**src/rtl/id_ex_stage_pkg.sv**
```systemverilog
// Shared LC-3b datapath types for the decode-to-execute stage.
// Every immediate/offset the EX stage consumes is grouped so it can be registered as one unit.
package id_ex_stage_pkg;

    localparam int LC3B_WORD_W = 16;

    typedef logic [LC3B_WORD_W-1:0] lc3b_word;
    typedef logic [2:0]             lc3b_reg;
    typedef logic [10:0]            lc3b_ir_10_0;

    typedef struct packed {
        logic [3:0] opcode;
        logic [1:0] aluop;
        logic       ld_reg;
        logic       ld_cc;
        logic       mem_read;
        logic       mem_write;
        logic [1:0] pcmux_sel;
        logic [1:0] marmux_sel;
        logic       br_en;
        logic       byte_op;
    } lc3b_control_word;

    typedef struct packed {
        lc3b_word   sext5;
        lc3b_word   sext6;
        lc3b_word   adj6;
        lc3b_word   adj9;
        lc3b_word   adj11;
        lc3b_word   trap;
        logic [3:0] imm4;
    } lc3b_imm_t;

endpackage

```
**src/rtl/id_ex_stage_imm.sv**
```systemverilog
// Combinational immediate/offset extension for IR[10:0].
// The sign bit is always the top bit of the field; adjusted offsets are word offsets (LSB 0).
module imm_ext_unit
    import id_ex_stage_pkg::*;
(
    input  lc3b_ir_10_0 ir_i,
    output lc3b_imm_t   imm_o
);

    always_comb begin
        imm_o.sext5 = {{11{ir_i[4]}}, ir_i[4:0]};
        imm_o.sext6 = {{10{ir_i[5]}}, ir_i[5:0]};
        imm_o.adj6  = {{9{ir_i[5]}}, ir_i[5:0], 1'b0};
        imm_o.adj9  = {{6{ir_i[8]}}, ir_i[8:0], 1'b0};
        imm_o.adj11 = {{4{ir_i[10]}}, ir_i[10:0], 1'b0};
        // Trap vector is zero-extended, so the upper 7 bits stay clear.
        imm_o.trap  = {7'b0, ir_i[7:0], 1'b0};
        imm_o.imm4  = ir_i[3:0];
    end

endmodule

```
**src/rtl/id_ex_stage.sv**
```systemverilog
// LC-3b decode-to-execute pipeline register with valid/ready handshake, stall and flush.
// Also counts back-pressure cycles (saturating) for performance debug.
module id_ex_stage
    import id_ex_stage_pkg::*;
#(
    parameter int WORD_W = 16,
    parameter int CNT_W  = 16
) (
    input  logic                clk,
    input  logic                reset,
    input  logic                flush,
    input  logic                id_valid,
    output logic                id_ready,
    input  lc3b_control_word    id_ctrl,
    input  logic [WORD_W-1:0]   id_pc,
    input  logic [WORD_W-1:0]   id_sr1,
    input  logic [WORD_W-1:0]   id_sr2,
    input  logic [2:0]          id_dest,
    input  logic [10:0]         id_ir,
    output logic                ex_valid,
    input  logic                ex_ready,
    output lc3b_control_word    ex_ctrl,
    output logic [WORD_W-1:0]   ex_pc,
    output logic [WORD_W-1:0]   ex_sr1,
    output logic [WORD_W-1:0]   ex_sr2,
    output logic [2:0]          ex_dest,
    output logic [WORD_W-1:0]   ex_sext5,
    output logic [WORD_W-1:0]   ex_sext6,
    output logic [WORD_W-1:0]   ex_adj6,
    output logic [WORD_W-1:0]   ex_adj9,
    output logic [WORD_W-1:0]   ex_adj11,
    output logic [WORD_W-1:0]   ex_trap,
    output logic [3:0]          ex_imm4,
    output logic [CNT_W-1:0]    stall_cnt
);

    logic              valid_q, valid_d;
    lc3b_control_word  ctrl_q;
    logic [WORD_W-1:0] pc_q, sr1_q, sr2_q;
    lc3b_reg           dest_q;
    lc3b_imm_t         imm_d, imm_q;
    logic [CNT_W-1:0]  stall_cnt_q;
    logic              capture;
    logic              stalling;

    imm_ext_unit u_imm (
        .ir_i  (id_ir),
        .imm_o (imm_d)
    );

    // A flush accepts and discards the incoming instruction, so it also opens the input.
    assign id_ready = !valid_q || ex_ready || flush;
    assign capture  = id_valid && id_ready && !flush;
    assign stalling = valid_q && !ex_ready && !flush;

    always_comb begin
        valid_d = valid_q;
        if (flush) begin
            valid_d = 1'b0;
        end else if (capture) begin
            valid_d = 1'b1;
        end else if (ex_ready) begin
            valid_d = 1'b0;
        end
    end

    always_ff @(posedge clk or posedge reset) begin
        if (reset) begin
            valid_q <= 1'b0;
            ctrl_q  <= '0;
            pc_q    <= '0;
            sr1_q   <= '0;
            sr2_q   <= '0;
            dest_q  <= '0;
            imm_q   <= '0;
        end else begin
            valid_q <= valid_d;
            if (capture) begin
                ctrl_q <= id_ctrl;
                pc_q   <= id_pc;
                sr1_q  <= id_sr1;
                sr2_q  <= id_sr2;
                dest_q <= id_dest;
                imm_q  <= imm_d;
            end
        end
    end

    always_ff @(posedge clk or posedge reset) begin
        if (reset) begin
            stall_cnt_q <= '0;
        end else if (stalling && (stall_cnt_q != '1)) begin
            stall_cnt_q <= stall_cnt_q + 1'b1;
        end
    end

    assign ex_valid  = valid_q;
    assign ex_ctrl   = ctrl_q;
    assign ex_pc     = pc_q;
    assign ex_sr1    = sr1_q;
    assign ex_sr2    = sr2_q;
    assign ex_dest   = dest_q;
    assign ex_sext5  = imm_q.sext5;
    assign ex_sext6  = imm_q.sext6;
    assign ex_adj6   = imm_q.adj6;
    assign ex_adj9   = imm_q.adj9;
    assign ex_adj11  = imm_q.adj11;
    assign ex_trap   = imm_q.trap;
    assign ex_imm4   = imm_q.imm4;
    assign stall_cnt = stall_cnt_q;

endmodule

```
**config.mk**
```make
export PLATFORM = asap7
export DESIGN_NAME = id_ex_stage
export DESIGN_NICKNAME = d
export VERILOG_FILES = /design/src/rtl/id_ex_stage_pkg.sv /design/src/rtl/id_ex_stage_imm.sv /design/src/rtl/id_ex_stage.sv
export SDC_FILE = /design/constraint.sdc
export NUM_CORES = 1
export LEC_CHECK = 0
export BUFFER_PORTS_ARGS = -buffer_cell BUFx2_ASAP7_75t_R
export CAP_MARGIN = 5
export CORE_MARGIN = 1.2
export CORE_UTILIZATION = 43
export CORNER = TC
export DETAILED_ROUTE_END_ITERATION = 8
export PLACE_DENSITY = 0.78
export SYNTH_ARGS = -nofsm -noshare
export SYNTH_HDL_FRONTEND = slang
export SYNTH_SLANG_ARGS = --single-unit
```
**constraint.sdc**
```tcl
# times in ps, capacitances in fF
create_clock -name clk -period 250 [get_ports clk]
set_clock_uncertainty 20 [all_clocks]
set_input_delay 0 -clock clk [delete_from_list [all_inputs] [get_ports clk]]
set_output_delay 0 -clock clk [all_outputs]
set_load 0.5 [all_outputs]
```
==> impl_metrics.py, run 1 <==
metrics = {
    "hold_path": {
        "hold_path.startpoint": "id_ir[10]",
        "min_path_type": "in2reg",
    },
    "yosys": {
        "synth-seq-cells": 95,
        "synth_seq_area_share_pct": 52.32,
        "synth-xor-area-share_pct": 2.478,
        "ys_top_cells_by_area": "DFFASRHQNx1_ASAP7_75t_R 52%, OA21x2_ASAP7_75t_R 12%, BUFx2_ASAP7_75t_R 11%",
        "synth_warnings": 1,
        "synth_area_leader_cell": "DFFASRHQNx1_ASAP7_75t_R",
        "ys_types": 21,
        "synth_fa_ha_area_share_pct": 0,
        "synth-simple-area-share_pct": 14.62,
        "netlist.area_leader.share_pct": 52.32,
        "synth_cells": 513,
        "synth-compound-area-share_pct": 12.71,
        "post_syn_area_um2": 68.83,
        "synth_area_per_cell_um2": 0.1342,
        "yosys.cell_count.top_type": "BUFx2_ASAP7_75t_R",
        "synth.cells.most_frequent": "106 x BUFx2_ASAP7_75t_R, 101 x INVx1_ASAP7_75t_R, 95 x DFFASRHQNx1_ASAP7_75t_R, 79 x NAND2x1_ASAP7_75t_R, 78 x OA21x2_ASAP7_75t_R",
        "synth_comb_area_leader": "buffers and inverters",
        "yosys_most_used_dff": "DFFASRHQNx1_ASAP7_75t_R",
        "synthArstFlopShare_pct": 100.0,
    },
    "cells_and_area": {
        "final-instance-count-excl-fill": 1318,
        "final_util_pct": 82.33,
        "ff_latch_area_um2": 36.01,
        "fin_nets": 1304,
        "multi_input_comb_area_um2": 23.42,
        "finalInstanceArea_um2": 128.7,
        "syn_to_final_growth_pct": 86.91,
        "final_layout_size_suffix_gt1_share_pct": 69.90,
        "fillers": 505,
        "antenna_cells_inserted": 0,
    },
    "route": {
        "drt-pass1-iter-count": 4,
        "drt-initial-drc-count": 160,
        "ant_nets": 0,
        "wl_m3_mm": 1.350,
        "top_signal_layer_used": "M5",
        "drc": 0,
        "wire_per_inst_um": 1.939,
        "via_count": 7563,
        "wl_m2_um": 709,
        "via_per_inst": 5.738,
        "wl_mm": 2.555,
        "dr_wl_m4_um": 330,
    },
    "worst_setup_path": {
        "crit_required_ps": 280,
        "end_kind": "register",
        "cp_max_fo": 9,
        "worstSetupStartpointType": "register",
        "cp_data_arrival_time_ps": 297,
        "critPathLaunch": "ex_valid",
        "critical_path_class": "reg2reg",
        "worst_r2r_startpoint": "ex_valid",
    },
    "flow_run": {
        "drv.max_cap_violation_count": 0,
    },
    "place": {
        "post-dp-hpwl_mm": 1.291,
        "gpl.final_weighted_congestion": 0.5681,
        "dp.cells": 899,
        "detailedPlace.worstSlack_ps": -16.62,
        "dpl_cell_area_um2": 91.36,
        "place.port_buffers": 256,
    },
    "power": {
        "worst_ir_drop_vdd_mv": 4.536,
        "power_per_cell_area_nw_per_um2": 11370,
        "power_leakage_uw": 0.1064,
    },
    "run_status": {
        "violations": "negative setup slack",
        "status": "finished, violations left",
    },
    "cts": {
        "worstSkewPairLatency_ps": 66,
        "cts-htree-levels": 3,
        "cts_max_path_buffers": 2,
        "cts.reportedPaths.clkPinSlew_ps": 28,
        "clock-root-buffer": "BUFx4_ASAP7_75t_R",
        "cts_inserted_buffers": 9,
        "cts_tree": "built",
        "numClockSinks": 95,
    },
    "die": {
        "floorplan.initialDensity_pct": 44.05,
        "dieHeight_um": 15.05,
        "num_rows": 46,
        "fp.dieW_um": 15.05,
        "ioPinCount": 268,
        "design.core.area_um2": 156.3,
        "floorplan.die_area_um2": 226.6,
    },
    "grt": {
        "first_global_vias": 6186,
        "largest_net_degree_at_the_start_of_global_routing": 44,
        "gr-total-overflow": 0,
        "global_route.usage.total_pct": 10.55,
        "first_pass_grt_wire_length_mm": 3.091,
    },
    "timing": {
        "setup_viol": 95,
        "slew_limit_fails": 0,
        "fin_crit_sh_pct": 106.8,
        "tightest_slew_ps": 92.01,
        "hold_viol_final": 0,
        "fin_worst_hold_slack_ps": 1.597,
        "rsz0062_at_grt": "yes",
        "worst_slew_margin_rel_pct": 71.25,
        "postLayoutSetupSlackWorst_ps": -17.02,
        "highest_attainable_clock_frequency_ghz": 3.745,
        "final.min_clock_period_ps": 267.0,
    },
}
[metal layers]
layer	global-route usage (%)	vias up
M7	0	-
M5	4.536	0
M4	4.351	195
M1	-	2754
M6	0	0
M2	20.90	3865
M3	21.88	749
[critical path, stage by stage, from the launching register on]
cell and delay (ps):
DFFASRHQNx1_ASAP7_75t_R 65, NOR2x1_ASAP7_75t_R 18, OR3x2_ASAP7_75t_R 47, BUFx12f_ASAP7_75t_R 26
BUFx6f_ASAP7_75t_R 27, NAND2x1_ASAP7_75t_R 15, OA21x2_ASAP7_75t_R 26
[where the power goes]
group	leakage (uW)	switching, uW	internal [uW]
Combinational	0.0860	244	370
Sequential	0.0178	69.1	490
Clock	0.00255	146	144
Total	0.106	459	1000
[kinds of logic (layout without fill, tap and decap cells)]
family | after synthesis | after routing
AO/OA/AOI/OAI | 86 | 86
XOR/XNOR | 10 | 10
buffers and inverters | 208 | 817
flip-flops | 95 | 95
other | 2 | 106
AND/OR/NAND/NOR | 112 | 112
[cells in the final DEF, fill, tap and decap left out, types with 6 or more instances in the layout]
cell,count
BUFx2_ASAP7_75t_R,633
INVx1_ASAP7_75t_R,98
DFFASRHQNx1_ASAP7_75t_R,95
TIEHIx1_ASAP7_75t_R,95
OA21x2_ASAP7_75t_R,78
NAND2x2_ASAP7_75t_R,48
BUFx3_ASAP7_75t_R,36
NAND2x1_ASAP7_75t_R,31
BUFx12f_ASAP7_75t_R,15
BUFx6f_ASAP7_75t_R,12
TIELOx1_ASAP7_75t_R,11
BUFx4_ASAP7_75t_R,11
OR4x1_ASAP7_75t_R,9
XNOR2x1_ASAP7_75t_R,7
NOR2x1_ASAP7_75t_R,6
OR3x1_ASAP7_75t_R,6
[area by class of cell]
class	count	area share (%)
clock buffer	15	1.496
timing repair buffer	699	43.02
tie	106	3.604
sequential	95	27.99
tap	92	2.085
clock inverter	1	0.05666
multi-input combinational	208	18.20
inverter	102	3.547
[state kept, by name, summed over array words and instances (netlist names), 4 cells and up]
register   cells
ex_ctrl       16
ex_pc         16
ex_sext5       4
ex_sr1        16
ex_sr2        16
stall_cnt     16
[worst paths after layout]
check | end | slack [ps] | cells after the start
min in group asynchronous | ex_ctrl[7] | 14 | 7
max reg2reg | ex_sr1[15] | -17 | 6
max in group asynchronous | ex_sr1[8] | 152 | 7
min | ex_adj11[11] | 2 | 6
min reg2reg | ex_sr2[2] | 49 | 2
max | ex_sr1[15] | -17 | 6
[through the flow]
stage,TNS (ps),total power (uW)
6_report,-807.1,1463
5_1_grt,-1268,1508
4_1_cts,-508.9,1369
3_5_place_dp,-133.2,1000
3_3_place_gp,-70.94,993.9
2_1_floorplan,-202.0,827.8
[repair_timing]
item | in CTS | in global routing
endpoints found under the setup margin | 96 | 111
gates cloned | 4 | 3
endpoints found under the hold margin | 176 | 72
setup buffers | 11 | 8
pin swaps | 9 | 6
resized for setup | 55 | 37
hold buffers | 189 | 188
(Power assumes the default switching activity.)
==> run 2, diff against run 1 <==
--- a/config.mk
+++ b/config.mk
@@ -7,7 +7,7 @@
 export LEC_CHECK = 0
 export BUFFER_PORTS_ARGS = -buffer_cell BUFx2_ASAP7_75t_R
 export CAP_MARGIN = 5
-export CORE_MARGIN = 1.2
+export CORE_MARGIN = 1
 export CORE_UTILIZATION = 43
 export CORNER = TC
 export DETAILED_ROUTE_END_ITERATION = 8
==> impl_metrics.py, run 2 (synthesis results as in run 1) <==
metrics = {
    "grt": {
        "gr-total-overflow": 0,
        "global_route_m2_utilization_pct": 20.25,
        "use_m3_pct": 21.49,
        "first_pass_grt_wire_length_mm": 2.830,
        "m4_usage_pct": 3.927,
        "first_global_vias": 6119,
        "grt_most_used_layer": "M3",
        "global_route.usage.total_pct": 10.23,
        "largest_net_degree_at_the_start_of_global_routing": 30,
    },
    "cts": {
        "cts.reportedPaths.clkPinSlew_ps": 27,
        "clock-root-buffer": "BUFx4_ASAP7_75t_R",
        "cts-htree-levels": 3,
        "numClockSinks": 95,
        "cts_max_path_buffers": 2,
        "cts_tree": "built",
        "cts_inserted_buffers": 9,
        "worstSkewPairLatency_ps": 65,
    },
    "die": {
        "design.core.area_um2": 156.3,
        "floorplan.die_area_um2": 214.7,
        "floorplan.initialDensity_pct": 44.05,
        "num_rows": 46,
        "ioPinCount": 268,
        "fp.dieW_um": 14.65,
        "dieHeight_um": 14.65,
    },
    "timing": {
        "slew_limit_fails": 0,
        "highest_attainable_clock_frequency_ghz": 3.761,
        "postLayoutSetupSlackWorst_ps": -15.89,
        "final.min_clock_period_ps": 265.9,
        "setup_viol": 80,
        "fin_crit_sh_pct": 106.4,
        "sum_neg_setup_slack_ps": -537.3,
        "hold_viol_final": 0,
        "tightest_slew_ps": 101.5,
        "worst_slew_margin_rel_pct": 68.29,
        "rsz0062_at_grt": "yes",
    },
    "cells_and_area": {
        "final-instance-count-excl-fill": 1304,
        "layout_commonest_cell": "BUFx2_ASAP7_75t_R",
        "syn_to_final_growth_pct": 83.58,
        "layout.cells.most_common_list": "630 x BUFx2_ASAP7_75t_R, 99 x INVx1_ASAP7_75t_R, 95 x DFFASRHQNx1_ASAP7_75t_R, 95 x TIEHIx1_ASAP7_75t_R, 78 x OA21x2_ASAP7_75t_R",
        "final_layout_size_suffix_gt1_share_pct": 69.14,
        "finalInstanceArea_um2": 126.4,
        "fillers": 538,
        "antenna_cells_inserted": 0,
        "fin_nets": 1291,
    },
    "worst_setup_path": {
        "cp_data_arrival_time_ps": 293,
        "critical_path_class": "reg2reg",
        "end_kind": "register",
        "cp_max_fo": 5,
        "crit_required_ps": 278,
        "worstSetupStartpointType": "register",
    },
    "route": {
        "ant_nets": 0,
        "wl_m3_mm": 1.303,
        "drt-pass1-iter-count": 4,
        "drc": 0,
        "wire_per_inst_um": 1.899,
        "wl_m2_um": 720,
        "dr_wl_m4_um": 276,
        "wl_mm": 2.476,
        "via_count": 7451,
        "via_per_inst": 5.714,
        "drt-initial-drc-count": 177,
    },
    "power": {
        "share_comb_of_total_power_pct": 41.8,
        "p_seq_share_pct": 38.4,
        "power_leakage_uw": 0.1018,
        "clock_power_share_pct": 19.8,
        "switching_power_uw": 456.6,
        "worst_ir_drop_vdd_mv": 3.866,
        "power_per_cell_area_nw_per_um2": 11520,
        "p_sw_share_pct": 31.38,
        "internal_power_uw": 998.6,
    },
    "place": {
        "detailedPlace.worstSlack_ps": -11.45,
        "gpl.final_weighted_congestion": 0.5787,
        "dpl_cell_area_um2": 91.33,
        "dp.cells": 898,
        "place.port_buffers": 256,
        "post-dp-hpwl_mm": 1.242,
    },
    "flow_run": {
        "drv.max_cap_violation_count": 0,
    },
    "run_status": {
        "status": "finished, violations left",
        "violations": "negative setup slack",
    },
    "hold_path": {
        "min_path_type": "in2reg",
    },
}
-- run 2: cell types whose count changed in the layout (fill, tap and decap cells not counted), sizes merged --
cell and delta:
BUF -14
-- run 2: power groups by stage --
stage / logic, uW / clock network (uW) / registers, uW
floorplan: 271 / 0 / 557
global placement: 438 / 0 / 553
detailed placement: 443 / 0 / 553
CTS: 503 / 289 / 542
global route: 634 / 304 / 562
finish: 608 / 288 / 559
-- run 2: layout make-up --
| cell class | count | area, um^2 | share of cell area (%) |
|---|---|---|---|
| tie | 106 | 4.636 | 3.669 |
| clock inverter | 1 | 0.07290 | 0.05769 |
| tap | 92 | 2.683 | 2.123 |
| clock buffer | 14 | 1.881 | 1.488 |
| inverter | 102 | 4.534 | 3.588 |
| sequential | 95 | 36.01 | 28.50 |
| multi-input combinational | 208 | 23.17 | 18.33 |
| timing repair buffer | 686 | 53.38 | 42.24 |
-- run 2: worst max-delay path, stage by stage, from the launching register on --
cell and delay [ps]:
DFFASRHQNx1_ASAP7_75t_R 65, OR4x2_ASAP7_75t_R 57, OR4x1_ASAP7_75t_R 48, OR4x1_ASAP7_75t_R 43, XNOR2x1_ASAP7_75t_R 13
-- run 2: layer usage --
metal  vias to the layer above  share of wire (%)
M7                           -                  0
M6                           0                  0
M5                           0                7.1
M4                         180                 11
M3                         668                 53
M2                        3875                 29
M1                        2728                  -
-- run 2: path summary, 6_finish.rpt --
path | startpoint | endpoint | slack (ps) | depth (start not counted)
setup / recovery | stall_cnt[3] | stall_cnt[14] | -16 | 4
hold / removal | id_sr2[14] | ex_sr2[14] | 3 | 6
setup reg to reg | stall_cnt[3] | stall_cnt[14] | -16 | 4
hold reg to reg | ex_sext5[1] | ex_sext5[1] | 50 | 2
max in group asynchronous | reset | ex_adj9[6] | 150 | 7
min in group asynchronous | reset | ex_sr1[6] | 7 | 7
-- run 2: what timing repair did --
action | 4_1_cts | 5_1_grt
gates cloned | 0 | 6
setup buffers | 4 | 7
gates resized for setup | 12 | 55
hold buffers | 184 | 190
setup endpoints to repair | 66 | 110
hold endpoints to repair | 176 | 74
pin swaps | 7 | 9
-- run 2: per-stage QoR --
step	utilization, %	hold slack, ps	total power, uW
floorplan	-	-12.85	827.8
global placement	58.44	2.530	991.2
detailed placement	58.44	2.535	996.4
CTS	69.17	-35.09	1335
global route	80.86	-0.1388	1500
finish	80.86	3.372	1455
==> run 3, diff against run 2 <==
--- a/config.mk
+++ b/config.mk
@@ -8,10 +8,10 @@
 export BUFFER_PORTS_ARGS = -buffer_cell BUFx2_ASAP7_75t_R
 export CAP_MARGIN = 5
 export CORE_MARGIN = 1
-export CORE_UTILIZATION = 43
+export CORE_UTILIZATION = 48
 export CORNER = TC
 export DETAILED_ROUTE_END_ITERATION = 8
-export PLACE_DENSITY = 0.78
+export PLACE_DENSITY = 0.82
 export SYNTH_ARGS = -nofsm -noshare
 export SYNTH_HDL_FRONTEND = slang
 export SYNTH_SLANG_ARGS = --single-unit
==> constraint.sdc (replaced) <==
# times in ps, capacitances in fF
create_clock -name clk -period 300 [get_ports clk]
set_clock_uncertainty 20 [all_clocks]
set_input_delay 0 -clock clk [delete_from_list [all_inputs] [get_ports clk]]
set_output_delay 0 -clock clk [all_outputs]
set_load 0.5 [all_outputs]
==> impl_metrics.py, run 3 (synthesis results as in run 1) <==
metrics = {
    "run_status": {
        "status": "finished, final reports clean",
    },
    "timing": {
        "slew_limit_fails": 0,
        "sum_neg_setup_slack_ps": 0,
        "fin_crit_sh_pct": 96.55,
        "hold_viol_final": 0,
        "worst_slew_margin_rel_pct": 50.60,
        "setup_viol": 0,
        "highest_attainable_clock_frequency_ghz": 3.452,
        "fin_worst_hold_slack_ps": 2.723,
        "tightest_slew_ps": 158.1,
        "rsz0062_at_grt": "no",
        "final.min_clock_period_ps": 289.7,
    },
    "die": {
        "design.core.area_um2": 141.8,
        "floorplan.die_area_um2": 195.3,
        "num_rows": 44,
        "floorplan.initialDensity_pct": 48.55,
        "dieHeight_um": 13.97,
        "ioPinCount": 268,
        "fp.dieW_um": 13.97,
    },
    "cells_and_area": {
        "fillers": 488,
        "finalInstanceArea_um2": 116.2,
        "fin_nets": 1233,
        "antenna_cells_inserted": 0,
        "layout.cells.most_common_list": "614 x BUFx2_ASAP7_75t_R, 100 x INVx1_ASAP7_75t_R, 95 x DFFASRHQNx1_ASAP7_75t_R, 95 x TIEHIx1_ASAP7_75t_R, 79 x NAND2x1_ASAP7_75t_R",
        "final_util_pct": 81.95,
        "ff_latch_area_um2": 36.01,
        "syn_to_final_growth_pct": 68.80,
        "final_layout_size_suffix_gt1_share_pct": 63.52,
        "multi_input_comb_area_um2": 20.53,
        "layout_commonest_cell": "BUFx2_ASAP7_75t_R",
    },
    "cts": {
        "clock-root-buffer": "BUFx4_ASAP7_75t_R",
        "cts-htree-levels": 3,
        "cts_max_path_buffers": 2,
        "numClockSinks": 95,
        "cts_tree": "built",
        "worstSkewPairLatency_ps": 65,
        "cts_inserted_buffers": 9,
        "cts.reportedPaths.clkPinSlew_ps": 27,
    },
    "worst_setup_path": {
        "worst-r2r-setup-slack_ps": 10,
        "worst_r2r_startpoint": "ex_valid",
        "path_depth": 6,
        "r2r.worst_path.cells": 6,
        "r2r-end": "ex_adj6[5]",
        "cp_data_arrival_time_ps": 317,
        "cp_max_fo": 18,
        "crit_chain": "NOR2x1 -> OR3x2 -> BUFx3 -> NAND2x1 -> OA21x2 -> BUFx2",
        "critical_path_class": "reg2reg",
        "critical_path.slowest_cell": "DFFASRHQNx1_ASAP7_75t_R",
        "top_cell_family_by_delay_on_the_critical_path": "simple AND/OR/NAND/NOR gates",
        "critPathBufInv": 2,
        "worstSetupStartpointType": "register",
        "critPathLaunch": "ex_valid",
        "crit_end": "ex_adj6[5]",
        "end_kind": "register",
        "timing.critical_path.slowest_cell_delay_ps": 65,
        "crit_required_ps": 328,
    },
    "route": {
        "drt-pass1-iter-count": 3,
        "wl_mm": 2.233,
        "drt-initial-drc-count": 146,
        "via_per_inst": 5.671,
        "ant_nets": 0,
        "via_count": 7043,
        "drc": 0,
        "wire_per_inst_um": 1.798,
    },
    "grt": {
        "largest_net_degree_at_the_start_of_global_routing": 42,
        "gr-total-overflow": 0,
        "first_global_vias": 6019,
        "first_pass_grt_wire_length_mm": 2.761,
        "global_route.usage.total_pct": 11.00,
    },
    "hold_path": {
        "min_path_type": "in2reg",
    },
    "place": {
        "place.port_buffers": 256,
        "gpl.final_weighted_congestion": 0.5753,
        "post-dp-hpwl_mm": 1.204,
        "dpl_cell_area_um2": 88.78,
    },
    "power": {
        "total_power_uw": 1136,
        "power_leakage_uw": 0.08697,
        "worst_ir_drop_vdd_mv": 3.067,
        "power_per_cell_area_nw_per_um2": 9777,
    },
    "flow_run": {
        "drv.max_cap_violation_count": 0,
    },
}
==> run 3: power by group <==
part | internal (uW) | total [uW] | switching [uW] | leakage [uW]
Sequential | 409 | 458 | 49.4 | 0.0178
Combinational | 282 | 471 | 189 | 0.0672
Clock | 92.2 | 207 | 115 | 0.00189
==> run 3: stage by stage <==
stage,cells,setup WS (ps)
4_1_cts,1066,4.871
3_5_place_dp,873,22.50
5_1_grt,1242,1.525
3_3_place_gp,873,27.07
2_1_floorplan,617,22.82
6_report,1242,10.35
==> run 3: timing repair <==
action,4_1_cts,5_1_grt
endpoints found under the hold margin,139,144
setup buffers,0,0
hold buffers,178,176
gates resized for setup,0,1
setup endpoints to repair,0,52
==> run 3: routing by layer <==
metal  part of all wire [%]  wire (um)  GRT usage, %
M7                        0          0             0
M6                        0          0             0
M5                      6.2        139         5.225
M4                       12        261         4.146
M3                       53       1183         22.98
M2                       29        648         21.49
==> run 3: cell type report <==
class	instances	area share [%]
Sequential cell	95	31.00
Timing Repair Buffer	628	39.88
Inverter	102	3.890
Clock buffer	15	1.368
Tie cell	106	3.990
Multi-Input combinational cell	208	17.67
Tap cell	88	2.209
==> run 3: worst min-delay path by stage <==
stage / start / end / slack (ps) / depth (start not counted)
finish: id_pc[3] / ex_pc[3] / 3 / 6
global route: id_ir[0] / ex_sext5[0] / -0.6 / 6
CTS: id_pc[10] / ex_pc[10] / -65 / 2
detailed placement: id_valid / ex_valid / 7 / 2
global placement: id_valid / ex_valid / 7 / 2
floorplan: id_valid / ex_valid / -13 / 1
==> run 3: worst min-delay path, stage by stage <==
cell and delay [ps]:
BUFx2_ASAP7_75t_R 15, BUFx2_ASAP7_75t_R 17, BUFx2_ASAP7_75t_R 17, BUFx2_ASAP7_75t_R 17, OA21x2_ASAP7_75t_R 22, BUFx2_ASAP7_75t_R 17
